--- src/rtl/muldiv_unit.sv ---
// muldiv_unit: multi-cycle integer multiply/divide unit owning the HI/LO registers.
// Radix-2 shift-add multiply and restoring divide run on operand magnitudes; a
// single FIX cycle applies result signs before HI/LO are written.
//
// Handshake: start is sampled only while the FSM is in IDLE (busy=0, done=0) and
// op is 0-5; any other start is dropped, never queued. A multiply/divide raises
// busy from the next cycle and finishes with a one-cycle done pulse, in which
// hi/lo already hold the new result. MTHI/MTLO complete at the accepting edge
// with neither busy nor done.
module muldiv_unit #(
    parameter int WIDTH = 32
) (
    input  logic             clk,
    input  logic             reset,
    input  logic             start,
    input  logic [2:0]       op,
    input  logic [WIDTH-1:0] a,
    input  logic [WIDTH-1:0] b,
    output logic             busy,
    output logic             done,
    output logic             div_by_zero,
    output logic [WIDTH-1:0] hi,
    output logic [WIDTH-1:0] lo,
    output logic [2:0]       dbg_state
);

    typedef enum logic [2:0] {
        S_IDLE = 3'd0,
        S_MUL  = 3'd1,
        S_DIV  = 3'd2,
        S_FIX  = 3'd3,
        S_DONE = 3'd4
    } state_t;

    localparam int CW = (WIDTH > 1) ? $clog2(WIDTH) : 1;
    localparam logic [CW-1:0] LAST = CW'(WIDTH - 1);

    state_t state, next_state;

    logic [CW-1:0]        cnt;
    logic [2*WIDTH-1:0]   acc;      // mul: {partial, multiplier}; div: {remainder, quotient}
    logic [WIDTH-1:0]     opnd;     // multiplicand or divisor magnitude
    logic                 neg_q;    // negate product / quotient
    logic                 neg_r;    // negate remainder
    logic                 is_div;
    logic                 dz;       // divide by zero in flight; acc upper holds raw a

    logic                 is_mul_op, is_div_op, accept, is_signed, sign_a, sign_b, b_zero;
    logic [WIDTH-1:0]     mag_a, mag_b;

    logic [WIDTH:0]       mul_sum, div_shift, div_diff;
    logic [2*WIDTH-1:0]   mul_next, div_next, prod;
    logic [WIDTH-1:0]     quo, rem, fix_hi, fix_lo;

    assign is_mul_op = (op == 3'd0) || (op == 3'd1);
    assign is_div_op = (op == 3'd2) || (op == 3'd3);
    assign accept    = start && (state == S_IDLE) && (op <= 3'd5);
    assign is_signed = (op == 3'd0) || (op == 3'd2);
    assign sign_a    = is_signed && a[WIDTH-1];
    assign sign_b    = is_signed && b[WIDTH-1];
    assign mag_a     = sign_a ? (~a + 1'b1) : a;
    assign mag_b     = sign_b ? (~b + 1'b1) : b;
    assign b_zero    = (b == '0);

    // State register
    always_ff @(posedge clk or negedge reset) begin
        if (!reset) state <= S_IDLE;
        else        state <= next_state;
    end

    // Next-state logic; a zero divisor skips the iteration entirely
    always_comb begin
        next_state = state;
        case (state)
            S_IDLE: begin
                if (start && is_mul_op)      next_state = S_MUL;
                else if (start && is_div_op) next_state = b_zero ? S_FIX : S_DIV;
            end
            S_MUL:   if (cnt == LAST) next_state = S_FIX;
            S_DIV:   if (cnt == LAST) next_state = S_FIX;
            S_FIX:   next_state = S_DONE;
            S_DONE:  next_state = S_IDLE;
            default: next_state = S_IDLE;
        endcase
    end

    // Status outputs decoded from the state
    always_comb begin
        busy      = (state == S_MUL) || (state == S_DIV) || (state == S_FIX);
        done      = (state == S_DONE);
        dbg_state = state;
    end

    // One iteration step of each algorithm plus the sign-fixed final result
    always_comb begin
        mul_sum   = {1'b0, acc[2*WIDTH-1:WIDTH]} + (acc[0] ? {1'b0, opnd} : '0);
        mul_next  = {mul_sum, acc[WIDTH-1:1]};
        div_shift = {acc[2*WIDTH-1:WIDTH], acc[WIDTH-1]};
        div_diff  = div_shift - {1'b0, opnd};
        if (!div_diff[WIDTH]) div_next = {div_diff[WIDTH-1:0], acc[WIDTH-2:0], 1'b1};
        else                  div_next = {div_shift[WIDTH-1:0], acc[WIDTH-2:0], 1'b0};
        prod = neg_q ? (~acc + 1'b1) : acc;
        quo  = neg_q ? (~acc[WIDTH-1:0] + 1'b1) : acc[WIDTH-1:0];
        rem  = neg_r ? (~acc[2*WIDTH-1:WIDTH] + 1'b1) : acc[2*WIDTH-1:WIDTH];
        if (dz) begin
            fix_hi = acc[2*WIDTH-1:WIDTH];
            fix_lo = '1;
        end else if (is_div) begin
            fix_hi = rem;
            fix_lo = quo;
        end else begin
            fix_hi = prod[2*WIDTH-1:WIDTH];
            fix_lo = prod[WIDTH-1:0];
        end
    end

    // Datapath: operand capture, iteration, and HI/LO/flag writes
    always_ff @(posedge clk or negedge reset) begin
        if (!reset) begin
            cnt         <= '0;
            acc         <= '0;
            opnd        <= '0;
            neg_q       <= 1'b0;
            neg_r       <= 1'b0;
            is_div      <= 1'b0;
            dz          <= 1'b0;
            hi          <= '0;
            lo          <= '0;
            div_by_zero <= 1'b0;
        end else begin
            case (state)
                S_IDLE: begin
                    if (accept) begin
                        div_by_zero <= 1'b0;
                        cnt         <= '0;
                        if (op == 3'd4) hi <= a;
                        if (op == 3'd5) lo <= a;
                        if (is_mul_op) begin
                            opnd   <= mag_a;
                            acc    <= {{WIDTH{1'b0}}, mag_b};
                            neg_q  <= sign_a ^ sign_b;
                            neg_r  <= 1'b0;
                            is_div <= 1'b0;
                            dz     <= 1'b0;
                        end
                        if (is_div_op) begin
                            opnd   <= mag_b;
                            acc    <= b_zero ? {a, {WIDTH{1'b0}}} : {{WIDTH{1'b0}}, mag_a};
                            neg_q  <= sign_a ^ sign_b;
                            neg_r  <= sign_a;
                            is_div <= 1'b1;
                            dz     <= b_zero;
                        end
                    end
                end
                S_MUL: begin
                    acc <= mul_next;
                    cnt <= cnt + CW'(1);
                end
                S_DIV: begin
                    acc <= div_next;
                    cnt <= cnt + CW'(1);
                end
                S_FIX: begin
                    hi          <= fix_hi;
                    lo          <= fix_lo;
                    div_by_zero <= dz;
                end
                default: ;
            endcase
        end
    end

endmodule

--- config.mk ---
export PLATFORM = asap7
export DESIGN_NAME = muldiv_unit
export DESIGN_NICKNAME = d
export VERILOG_FILES = /design/src/rtl/muldiv_unit.sv
export SDC_FILE = /design/constraint.sdc
export NUM_CORES = 1
export LEC_CHECK = 0
export BUFFER_PORTS_ARGS = -buffer_cell BUFx4_ASAP7_75t_R
export CAP_MARGIN = 20
export CORE_UTILIZATION = 56
export CORNER = BC
export CTS_BUF_LIST = BUFx4_ASAP7_75t_R BUFx8_ASAP7_75t_R BUFx16f_ASAP7_75t_R
export DETAILED_ROUTE_END_ITERATION = 7
export GPL_ROUTABILITY_DRIVEN = 0
export PLACE_DENSITY = 0.77
export SLEW_MARGIN = 20
export SYNTH_ARGS = -nofsm -noshare
export SYNTH_HDL_FRONTEND = slang
export SYNTH_SLANG_ARGS = --single-unit
export TNS_END_PERCENT = 5
--- constraint.sdc ---
# times in ps, capacitances in fF
create_clock -name clk -period 855 [get_ports clk]
set_clock_uncertainty 10 [all_clocks]
set_input_delay 171 -clock clk [delete_from_list [all_inputs] [get_ports clk]]
set_output_delay 171 -clock clk [all_outputs]
set_load 10 [all_outputs]
==> results of run 1 <==
sequential cells by signal, indices dropped and copies added, names as in the netlist:
| register | count |
|---|---|
| lo | 32 |
| neg_r | 1 |
| hi | 32 |
| div_by_zero | 1 |
| opnd | 32 |
| cnt | 5 |
| dbg_state | 3 |
| neg_q | 1 |
| acc | 64 |
| is_div | 1 |
| dz | 1 |
cell usage after synthesis, types with 5 or more instances:
cell,n
AND2x2,126
AND3x1,77
AND4x1,50
AND5x1,15
AO21x1,164
AO221x1,67
AO222x2,13
AO22x1,20
AO32x1,16
AOI211x1,6
AOI21x1,86
AOI22x1,9
BUFx2,177
BUFx3,6
DFFASRHQNx1,173
INVx1,168
MAJx2,37
NAND2x1,118
NAND3x1,5
NOR2x1,63
NOR3x1,6
OA211x2,100
OA21x2,129
OA22x2,41
OA31x2,10
OAI21x1,36
OAI22x1,10
OR2x2,52
OR3x1,73
OR4x1,15
OR5x1,6
XNOR2x2,196
XOR2x2,48
per-stage QoR:
stage | instance area [µm²] | instances
final | 291 | 2464
after global routing | 291 | 2464
after CTS | 291 | 2464
after detailed placement | 284 | 2435
after global placement | 284 | 2435
after floorplan | 278 | 2308
worst register-to-register path: stages (launching register included):
cell and delay (ps):
DFFASRHQNx1 45, BUFx3 37, BUFx3 81, AND4x1 87
AND4x1 45, AND3x1 33, AND5x1 44, AND4x1 35
AO21x1 18, OR2x2 14, AO21x1 17, OA21x2 18
XNOR2x2 26, AOI21x1 9
layout make-up:
cell class	count	share of cell area [%]
multi-input cells	1607	63.1
flip-flops and latches	173	22.5
repair buffers	150	5.22
tie cells	173	2.60
inverters	170	2.57
clock buffers	22	2.12
well taps	162	1.62
clock inverters	7	0.300
cell families (layout without fill, tap and decap cells):
family	count (synthesis)	count (layout)	share of synthesized area [%]
XOR/XNOR	245	245	14.5
AO/OA/AOI/OAI	716	716	30.9
adder cells (fa/ha/maj)	39	39	1.95
flip-flops	173	173	24.2
AND/OR/NAND/NOR	607	607	20.5
buffers and inverters	355	349	7.83
other	1	173	0.0162
power by group:
part           switching [W]  internal, W
Sequential          0.000350     0.000555
Combinational        0.00159      0.00182
Clock               0.000138     0.000211
worst min path at each step:
stage	depth (start not counted)	endpoint	start	slack (ps)
after global routing	1	neg_q	neg_q	29
final	1	neg_q	neg_q	28
after floorplan	1	cnt[2]	cnt[2]	30
after detailed placement	1	neg_q	neg_q	28
after global placement	1	neg_q	neg_q	28
after CTS	1	neg_q	neg_q	28
routing by layer:
layer | wire length, µm | part of all wire (%)
M7 | 8 | 0.10
M6 | 8 | 0.10
M5 | 315 | 4.0
M4 | 1290 | 16
M3 | 3910 | 49
M2 | 2410 | 30
==> summary.md, run 1 <==
| Metric | Value |
|---|---|
| Post-cts repair resize count | `0` |
| Total wire length | `7.93 mm` |
| Cell Pwr Density | `16000 nW/µm²` |
| Classification of the worst-slack hold path | `reg -> reg` |
| Library cell used as clock root buffer | `BUFx8` |
| Critical setup path kind | `reg -> reg` |
| Combined flip-flop and latch cell area | `65.6 µm²` |
| Detailed Place HPWL | `5.84 mm` |
| CTS tree | `built` |
| M3 layer usage reported by global route | `33.1%` |
| Number of instances in the synthesized netlist | `2136` |
| Setup slack at placement | `301 ps` |
| Crit path cell chain | `BUFx3, BUFx3, AND4x1, AND4x1, AND3x1, AND5x1, AND4x1, AO21x1, OR2x2, AO21x1, OA21x2, XNOR2x2, AOI21x1` |
| Detailed router's first-iteration violation count | `797` |
| Global router's overall resource usage | `16.0%` |
| Die area | `575 µm²` |
| Die width | `24.0 µm` |
| Port buffer count | `139` |
| Post-route minimum period | `535 ps` |
| Fraction of the cycle the final worst path needs | `62.6%` |
| Flop-to-flop setup slack | `320 ps` |
| Least setup slack across all paths after layout | `320 ps` |
| Most congested layer reported by global routing | `M2` |
| Routed via count | `22700` |
| Number of remaining DRC errors | `0` |
| Layout cell share with drive strength beyond 1 | `40.8%` |
| Post-CTS Repair Setup Buffers | `0` |
| Worst setup endpoint | `hi[18]` |
| Core box area | `479 µm²` |
| Category of cells accounting for the largest share of critical-path delay | `simple AND/OR/NAND/NOR gates` |
| Number of synthesis warnings | `1` |
| M4 demand-to-capacity share in global routing | `4.86%` |
| Total negative slack | `0 ps` |
| Buffers plus inverters on the worst setup path | `2` |
| H-Tree Level Count | `4` |
| Clock Latency Late Sink | `66 ps` |
| Finished Core Util | `60.8%` |
| Library cell with the largest summed area after synthesis | `DFFASRHQNx1` |
| Commonest non-fill, non-tap cells in the layout | `XNOR2x2 (196), DFFASRHQNx1 (173), TIEHIx1 (173), INVx1 (168), AO21x1 (164)` |
| Post-synthesis sequential area ratio | `24.2%` |
| Wire length per cell after detailed routing | `3.22 µm` |
| Pre-Repair DR Iteration Count | `6` |
| Top cells by area, synth | `DFFASRHQNx1 (24%), XNOR2x2 (12%), AO21x1 (5.3%), OA21x2 (4.9%), BUFx2 (4.8%)` |
| Reg2Reg Capture Point | `hi[18]` |
| Post-layout net count | `2364` |
| Most common cell after layout, fill and taps aside | `XNOR2x2` |
| RSZ-0062 raised after global routing | `false` |
| Layout-stage area growth over the synthesis result | `7.70%` |
| Hold bufs inserted after CTS | `0` |
| Start point of the critical path | `acc[0]` |
| Worst EP arrival | `571 ps` |
| LEAKAGE | `175 nW` |
| Floorplan die height | `24.0 µm` |
| Netlist Area Pre-Place | `270 µm²` |
| Most frequently used flop master after synthesis | `DFFASRHQNx1` |
| Worst Reg2Reg Path Length in Cells | `13` |
| Total area of multi-input combinational cells | `184 µm²` |
| Clock Tree Buf Depth | `2` |
| Share of Yosys cell area claimed by the top area cell type | `24.2%` |
| Cell occurring most often along the worst timing path | `AND4x1` |
| Global-route congestion overflow total | `0` |
| Pin count of the biggest net entering global routing | `93` |
| CP Depth | `13` |
| Worst slew margin relative to its limit | `26.9%` |
| R2r startpoint | `acc[0]` |
| Final hold violations | `0` |
| Total of fill cells in the finished design | `2494` |
| Antenna Diode Count | `0` |
| Routed Antenna Nets | `0` |
| Clock sinks | `173` |
| Clock-pin slew reported for the worst setup and hold paths after clock tree synthesis | `11 ps` |
| Max-slew violation total from the final report | `0` |
| Highest attainable clock frequency | `1.87 GHz` |
| # setup viols final | `0` |
| Effective utilization at floorplan | `56.4%` |
| Max cap viols | `0` |
| # rows | `81` |
| Max FO, Critical Path | `46` |
| Synthesis-stage register bit count | `173` |
| Power, Total | `0.00467 W` |
| Highest ir drop seen on vdd | `7050 µV` |
| M2 track demand over resource in global routing | `35.7%` |
| Number of distinct standard cells referenced by the synthesized netlist | `44` |
| Worst Hold Slack | `28.2 ps` |
| CP Data Required Time | `891 ps` |
| Slowest cell on crit path | `BUFx3` |
| Outcome | `complete, no violations` |
| Per-instance average area after synthesis | `0.127 µm²` |
| Peak per-stage delay on the critical path | `56 ps` |
| Critical Path Sink Type | `flop` |
| Tightest Pin Transition | `234 ps` |
| First-pass GRT wire length | `11.4 mm` |
| Fraction of registers with async set/reset | `100%` |
| Number of buffers created by CTS | `17` |
| Element type at the critical path start | `flop` |
| Via count of the first global-routing pass | `19400` |
| Top-level port count | `140` |
| DR vias/cell | `9.20` |
No activity file was read; power rests on OpenSTA's default activity.
==> run 2: changes to the inputs <==
--- a/config.mk
+++ b/config.mk
@@ -5,6 +5,7 @@
 export SDC_FILE = /design/constraint.sdc
 export NUM_CORES = 1
 export LEC_CHECK = 0
+export ABC_AREA = 1
 export BUFFER_PORTS_ARGS = -buffer_cell BUFx4_ASAP7_75t_R
 export CAP_MARGIN = 20
 export CORE_UTILIZATION = 56
@@ -12,7 +13,7 @@
 export CTS_BUF_LIST = BUFx4_ASAP7_75t_R BUFx8_ASAP7_75t_R BUFx16f_ASAP7_75t_R
 export DETAILED_ROUTE_END_ITERATION = 7
 export GPL_ROUTABILITY_DRIVEN = 0
-export PLACE_DENSITY = 0.77
+export PLACE_DENSITY = 0.76
 export SLEW_MARGIN = 20
 export SYNTH_ARGS = -nofsm -noshare
 export SYNTH_HDL_FRONTEND = slang
==> constraint.sdc (replaced) <==
# times in ps, capacitances in fF
create_clock -name clk -period 540 [get_ports clk]
set_clock_uncertainty 10 [all_clocks]
set_input_delay 108 -clock clk [delete_from_list [all_inputs] [get_ports clk]]
set_output_delay 108 -clock clk [all_outputs]
set_load 10 [all_outputs]
==> run 2 against run 1 <==
Effect of this change:
- first-iteration DRC count is 6.4% lower
- routed wire length increased by 19%
- sequential cell count unchanged
- critical path depth down 5
- register-to-register slack worse by 190 ps
- count of clock-buffer cells in the layout down 2
- global-route usage increased by 0.89 points
- synthesized area rose by 16%
- worst setup slack got worse by 190 ps
- worst hold slack about the same
- maximum frequency grew 29%
- critical endpoint is now acc[16]
- largest cell class unchanged
- largest power group unchanged
- highest routed layer is now M6
==> summary.md, run 2 <==
| Metric | Value |
|---|---|
| Commonest non-fill, non-tap cells in the layout | `INVx1 (383), NOR2x1 (306), NAND2x1 (294), OAI21x1 (226), AOI21x1 (202)` |
| Total of fill cells in the finished design | `2997 (+20%)` |
| Global router's overall resource usage | `16.9% (+0.89 points)` |
| Layout-stage area growth over the synthesis result | `8.44%` |
| Flip-flop count of the largest register after layout | `64 (unchanged)` |
| Post-layout net count | `2997 (+27%)` |
| R2r startpoint | `dbg_state[0]` |
| Worst slew margin relative to its limit | `32.0% (+5.1 points)` |
| Power, Total | `0.00831 W (+78%)` |
| Reg2Reg Capture Point | `acc[16]` |
| Post-CTS Repair Setup Buffers | `0 (unchanged)` |
| Most common cell after layout, fill and taps aside | `INVx1` |
| Element type at the critical path start | `flop` |
| Register ranked first by flip-flop count | `acc` |
| Netlist Area Pre-Place | `314 µm² (+16%)` |
| Wire length per cell after detailed routing | `3.03 µm (-5.7%)` |
| Pin count of the biggest net entering global routing | `114 (+23%)` |
| Fraction of registers with async set/reset | `100% (unchanged)` |
| Worst Reg2Reg Path Length in Cells | `8 (-5)` |
| Port buffer count | `139 (unchanged)` |
| Die area | `660 µm² (+15%)` |
| RSZ-0062 raised after global routing | `false` |
| Library cell used as clock root buffer | `BUFx8` |
| Crit path cell chain | `INVx1, AND3x2, NOR2x1, INVx1, NOR2x2, BUFx6f, AND2x2, AOI21x1` |
| # setup viols final | `0 (unchanged)` |
| Critical Path Sink Type | `flop` |
| Global-route congestion overflow total | `0 (unchanged)` |
| Number of remaining DRC errors | `0 (unchanged)` |
| Start point of the worst hold path | `lo[14]` |
| Number of distinct standard cells referenced by the synthesized netlist | `41 (-6.8%)` |
| Number of instances in the synthesized netlist | `2706 (+27%)` |
| Most instantiated library cell after synthesis | `INVx1` |
| Total area of multi-input combinational cells | `221 µm² (+20%)` |
| Per-instance average area after synthesis | `0.116 µm² (-8.2%)` |
| Detailed Place HPWL | `7.79 mm (+33%)` |
| CTS tree | `built` |
| Top-level port count | `140 (unchanged)` |
| Via count of the first global-routing pass | `22700 (+17%)` |
| Clock-pin slew reported for the worst setup and hold paths after clock tree synthesis | `11 ps (about the same)` |
| Critical setup path kind | `reg -> reg` |
| Slowest cell on crit path | `INVx1` |
| DR vias/cell | `8.37 (-9.0%)` |
| Layout cell share with drive strength beyond 1 | `23.1% (-18 points)` |
| Number of buffers created by CTS | `17 (unchanged)` |
| End point of the worst hold path | `lo[14]` |
| Antenna Diode Count | `0 (unchanged)` |
| Clock Latency Late Sink | `69 ps (+3 ps)` |
| Final hold violations | `0 (unchanged)` |
| Post-cts repair resize count | `0 (unchanged)` |
| Cell occurring most often along the worst timing path | `INVx1` |
| CP Data Required Time | `577 ps (-315 ps)` |
| Max FO, Critical Path | `113 (+150%)` |
| Post-route minimum period | `413 ps (-122 ps)` |
| H-Tree Level Count | `4 (unchanged)` |
| Commonest cells in the synthesized netlist | `INVx1 (383), NOR2x1 (307), NAND2x1 (294)` |
| # rows | `87 (+7.4%)` |
| Tightest Pin Transition | `218 ps (-16.4 ps)` |
| LEAKAGE | `189 nW (+8.3%)` |
| Floorplan die height | `25.7 µm (+7.2%)` |
| Max cap viols | `0 (unchanged)` |
| Peak per-stage delay on the critical path | `62 ps (+6 ps)` |
| Routed Antenna Nets | `0 (unchanged)` |
| Clock sinks | `173 (unchanged)` |
| Max-slew violation total from the final report | `0 (unchanged)` |
| Die width | `25.7 µm (+7.2%)` |
| # placed instances | `3079 (+26%)` |
| Routed via count | `26100 (+15%)` |
| Synthesis-stage register bit count | `173 (unchanged)` |
| Core box area | `556 µm² (+16%)` |
| Hold bufs inserted after CTS | `0 (unchanged)` |
| Total wire length | `9.44 mm (+19%)` |
| Detailed router's first-iteration violation count | `746 (-6.4%)` |
| Top cells by area, synth | `DFFASRHQNx1 (21%), NOR2x1 (8.5%), XOR2x2 (8.5%), OAI21x1 (8.4%), NAND2x1 (8.2%)` |
| Library cell with the largest summed area after synthesis | `DFFASRHQNx1` |
| Flop-to-flop setup slack | `127 ps (-193 ps)` |
| Outcome | `complete, no violations` |
| Cell Pwr Density | `24400 nW/µm² (+52%)` |
| Number of synthesis warnings | `1 (unchanged)` |
| Hold-critical path depth | `1 (unchanged)` |
| Combined flip-flop and latch cell area | `65.6 µm² (unchanged)` |
| First-pass GRT wire length | `13.7 mm (+20%)` |
| Highest attainable clock frequency | `2.42 GHz (+29%)` |
| Share of Yosys cell area claimed by the top area cell type | `20.9% (-3.4 points)` |
| Total negative slack | `0 ps (unchanged)` |
| Post-synthesis sequential area ratio | `20.9% (-3.4 points)` |
| Classification of the worst-slack hold path | `reg -> reg` |
| Highest ir drop seen on vdd | `7960 µV (+13%)` |
| Worst EP arrival | `450 ps (-121 ps)` |
| Most frequently used flop master after synthesis | `DFFASRHQNx1` |
| Fraction of the cycle the final worst path needs | `76.5% (+14 points)` |
| Effective utilization at floorplan | `56.6% (+0.20 points)` |
| Non-filler instance count after layout | `3112 (+26%)` |
| Pre-Repair DR Iteration Count | `4 (-2)` |
| Clock Tree Buf Depth | `2 (unchanged)` |
## run 2: changes by cell type after synthesis, moves of 116 or more
cell and change:
XNOR2x2 -159, NAND2x1 +176, NOR2x1 +244, AOI21x1 +116, XOR2x2 +119, OAI21x1 +190, INVx1 +215
## run 2: metal layers
metal	wire length [µm]	part of all wire, %	up-vias	track usage (%)
M1	-	-	9168	-
M2	3040	32	14200	37.8
M3	4550	48	2447	34.0
M4	1540	16	241	6.98
M5	254	2.7	26	3.41
M6	56	0.59	0	0.722
M7	0	0	-	0
## run 2: how the worst max path moves through the flow
stage	startpoint	end	depth (start not counted)
2_1_floorplan	b[6]	acc[43]	13
3_3_place_gp	op[2]	acc[25]	10
3_5_place_dp	op[2]	acc[25]	10
4_1_cts	acc[31]	acc[38]	15
5_1_grt	acc[31]	acc[38]	15
6_report	dbg_state[0]	acc[16]	8
## run 2: power breakdown
| part | leakage [nW] | switching, W | internal (W) | total (W) |
|---|---|---|---|---|
| sequential | 20.1 | 0.000452 | 0.000867 | 0.00132 |
| clock | 6.66 | 0.000243 | 0.000320 | 0.000563 |
| combinational | 163 | 0.00382 | 0.00260 | 0.00643 |
## run 2: through the flow
stage          util (%)  instance area [µm²]  hold slack (ps)  setup WS, ps
5_1_grt            61.4                  341             29.8           120
3_5_place_dp       59.9                  333             28.1           131
3_3_place_gp       59.9                  333             28.1           136
2_1_floorplan         -                  322             26.9           205
4_1_cts            61.3                  341             28.4           142
6_report           61.4                  341             28.2           127
## run 2: worst max-delay path: cells and delay by family, from the launching register on
| family | cells | cell delay, ps |
|---|---|---|
| AOI/OAI and AO/OA | 1 | 10 |
| buffers and inverters | 3 | 142 |
| DFF | 1 | 48 |
| and+or+nand+nor | 4 | 126 |
## run 2: layout make-up
cell class	instances	area share, %
well taps	174	1.49
clock inverters	12	0.607
clock buffers	20	1.67
tie cells	173	2.22
repair buffers	166	4.96
multi-input cells	1998	64.7
inverters	396	5.15
flip-flops and latches	173	19.2
## run 2: logic make-up (layout without fill, tap and decap cells)
kind of cell / count (synthesis) / count (layout) / synth area share, %
simple gates: 934 / 934 / 27.7
compound gates: 854 / 854 / 31.7
buf+inv: 534 / 594 / 9.01
xor+xnor: 204 / 204 / 10.4
flops: 173 / 173 / 20.9
fa+ha+maj: 6 / 6 / 0.297
other cells: 1 / 173 / 0.0139
==> run 3: changes to the inputs <==
--- a/config.mk
+++ b/config.mk
@@ -5,7 +5,7 @@
 export SDC_FILE = /design/constraint.sdc
 export NUM_CORES = 1
 export LEC_CHECK = 0
-export ABC_AREA = 1
+export ABC_AREA = 0
 export BUFFER_PORTS_ARGS = -buffer_cell BUFx4_ASAP7_75t_R
 export CAP_MARGIN = 20
 export CORE_UTILIZATION = 56
@@ -13,7 +13,7 @@
 export CTS_BUF_LIST = BUFx4_ASAP7_75t_R BUFx8_ASAP7_75t_R BUFx16f_ASAP7_75t_R
 export DETAILED_ROUTE_END_ITERATION = 7
 export GPL_ROUTABILITY_DRIVEN = 0
-export PLACE_DENSITY = 0.76
+export PLACE_DENSITY = 0.77
 export SLEW_MARGIN = 20
 export SYNTH_ARGS = -nofsm -noshare
 export SYNTH_HDL_FRONTEND = slang
==> constraint.sdc (replaced) <==
# times in ps, capacitances in fF
create_clock -name clk -period 390 [get_ports clk]
set_clock_uncertainty 10 [all_clocks]
set_input_delay 78 -clock clk [delete_from_list [all_inputs] [get_ports clk]]
set_output_delay 78 -clock clk [all_outputs]
set_load 10 [all_outputs]
==> run 3 against run 2 <==
Effect of this change:
- sequential share of layout area up 2.6 points
- combinational power up 23%
- maximum frequency up 7.9%
- critical path depth up 6
- largest cell class unchanged
- count of clock-buffer cells in the layout up 4
- cell count down 17%
- routed wire length down 14%
- critical endpoint is now acc[60]
- sequential cell count unchanged
==> summary.md, run 3 (synthesis gave the netlist of run 1 again) <==
| Metric | Value |
|---|---|
| Worst slew margin relative to its limit | `46.6% (+15 points)` |
| Die width | `24.0 µm (-6.7%)` |
| Post-cts repair resize count | `0 (unchanged)` |
| Worst EP arrival | `420 ps (-30 ps)` |
| Fraction of power consumed by the clock network | `7.4% (+0.6 points)` |
| Final hold violations | `0 (unchanged)` |
| Effective utilization at floorplan | `56.4% (-0.20 points)` |
| Clock Tree Buf Depth | `2 (unchanged)` |
| Classification of the worst-slack hold path | `in -> async` |
| Global router's overall resource usage | `16.5% (-0.45 points)` |
| Antenna Diode Count | `0 (unchanged)` |
| Sequential power share | `16.6% (+0.7 points)` |
| Global-route congestion overflow total | `0 (unchanged)` |
| Max-slew violation total from the final report | `0 (unchanged)` |
| Start point of the critical path | `acc[0]` |
| Hold bufs inserted after CTS | `0 (unchanged)` |
| Library cell used as clock root buffer | `BUFx8` |
| Detailed Place HPWL | `6.22 mm (-20%)` |
| # rows | `81 (-6.9%)` |
| RSZ-0062 raised after global routing | `false` |
| Part of the total power dissipated in combinational logic | `75.9% (-1.5 points)` |
| Fraction of the cycle the final worst path needs | `98.2% (+22 points)` |
| Post-layout net count | `2467 (-18%)` |
| CTS tree | `built` |
| Pre-Repair DR Iteration Count | `5 (+1)` |
| Number of remaining DRC errors | `0 (unchanged)` |
| Total negative slack | `0 ps (unchanged)` |
| Worst Reg2Reg Path Length in Cells | `14 (+6)` |
| Critical setup path kind | `reg -> reg` |
| Routed via count | `23000 (-12%)` |
| Layout-stage area growth over the synthesis result | `11.2%` |
| Post-Place Cell Area | `294 µm² (-12%)` |
| Post-route cell area | `301 µm² (-12%)` |
| Element type at the critical path start | `flop` |
| LEAKAGE | `184 nW (-2.9%)` |
| Most common cell after layout, fill and taps aside | `XNOR2x2` |
| Max FO, Critical Path | `38 (-66%)` |
| Clock sinks | `173 (unchanged)` |
| Post-route minimum period | `383 ps (-30.2 ps)` |
| Routed Antenna Nets | `0 (unchanged)` |
| Switching component of the power | `0.00462 W (+2.3%)` |
| # setup viols final | `0 (unchanged)` |
| Non-filler instance count after layout | `2569 (-17%)` |
| # placed instances | `2538 (-18%)` |
| Tightest Pin Transition | `171 ps (-46.8 ps)` |
| DR vias/cell | `8.95 (+6.8%)` |
| Detailed router's first-iteration violation count | `692 (-7.2%)` |
| Post-CTS Repair Setup Buffers | `0 (unchanged)` |
| Wire length per cell after detailed routing | `3.15 µm (+3.9%)` |
| Highest ir drop seen on vdd | `13900 µV (+75%)` |
| Via count of the first global-routing pass | `19900 (-12%)` |
| Max cap viols | `0 (unchanged)` |
| H-Tree Level Count | `4 (unchanged)` |
| Number of buffers created by CTS | `17 (unchanged)` |
| Floorplan die height | `24.0 µm (-6.7%)` |
| Total wire length | `8.10 mm (-14%)` |
| First-pass GRT wire length | `11.7 mm (-15%)` |
| Total of fill cells in the finished design | `2468 (-18%)` |
| Highest attainable clock frequency | `2.61 GHz (+7.9%)` |
| R2r startpoint | `acc[0]` |
| CP Data Required Time | `427 ps (-150 ps)` |
| Port buffer count | `139 (unchanged)` |
| Clock Latency Late Sink | `64 ps (-5 ps)` |
| Register ranked first by flip-flop count | `acc` |
| Commonest non-fill, non-tap cells in the layout | `XNOR2x2 (196), DFFASRHQNx1 (173), TIEHIx1 (173), INVx1 (168), AO21x1 (163)` |
| Outcome | `complete, no violations` |
| Top-level port count | `140 (unchanged)` |
| Pin count of the biggest net entering global routing | `64 (-44%)` |
| Cell Pwr Density | `34600 nW/µm² (+42%)` |
| Internal portion of total power | `0.00578 W (+52%)` |
| Layout cell share with drive strength beyond 1 | `43.5% (+20 points)` |
| Critical Path Sink Type | `flop` |
| Flip-flop count of the largest register after layout | `64 (unchanged)` |
| Clock-pin slew reported for the worst setup and hold paths after clock tree synthesis | `11 ps (about the same)` |
| Core box area | `479 µm² (-14%)` |
| Die area | `575 µm² (-13%)` |
| Switching share of power | `44.4% (-9.9 points)` |
==> run 3: power by group through the flow <==
stage,registers (W),logic [W],clock network [W]
global placement,0.00172,0.00773,0
finish,0.00173,0.00790,0.000770
CTS,0.00172,0.00781,0.000769
detailed placement,0.00173,0.00779,0
global route,0.00175,0.00809,0.000790
floorplan,0.00145,0.00705,0
==> run 3: path summary, 6_finish.rpt <==
| kind | endpoint | slack (ps) |
|---|---|---|
| setup / recovery | acc[60] | 7 |
| hold / removal | hi[31] | 17 |
| setup reg to reg | acc[60] | 7 |
| hold reg to reg | cnt[2] | 32 |
| max in group asynchronous | acc[7] | 237 |
| min in group clk | dbg_state[1] | 31 |
==> run 3: worst max-delay path: stages (launching register included) <==
cell and delay (ps):
DFFASRHQNx1 49, BUFx6f 29, BUFx6f 29, BUFx3 35
NOR2x1 14, XNOR2x2 30, AND2x2 20, NAND2x1 13
OA211x2 23, OAI21x1 11, AND4x1 16, AO21x1 17
XOR2x2 24, AO221x1 19, OA22x2 17
==> run 3: area by class of cell <==
type / instances / area (µm²) / share of cell area [%]
clock buffer: 24 / 6.24 / 2.07
multi-input combinational: 1607 / 184 / 61.1
timing repair buffer: 253 / 24.7 / 8.23
tap: 162 / 4.72 / 1.57
inverter: 170 / 7.49 / 2.49
sequential: 173 / 65.6 / 21.8
clock inverter: 7 / 0.671 / 0.223
tie: 173 / 7.57 / 2.52
==> run 3: through the flow <==
step / setup slack [ps] / utilization, % / power, W / hold WS [ps]
2_1_floorplan: -3.15 / - / 0.00850 / 29.9
3_3_place_gp: 3.99 / 61.3 / 0.00945 / 31.2
5_1_grt: 0.395 / 62.7 / 0.0106 / 17.7
4_1_cts: 10.9 / 62.7 / 0.0103 / 19.3
3_5_place_dp: 3.41 / 61.3 / 0.00952 / 31.4
6_report: 6.94 / 62.7 / 0.0104 / 16.6
==> run 3: layer usage <==
metal  vias to the layer above  GRT usage (%)  routed length [µm]
M1                        7932              -                   -
M2                       12500           35.1                2340
M3                        2295           34.0                4020
M4                         233           6.31                1420
M5                          12           4.63                 279
M6                           0          0.764                  42
M7                           -              0                   0
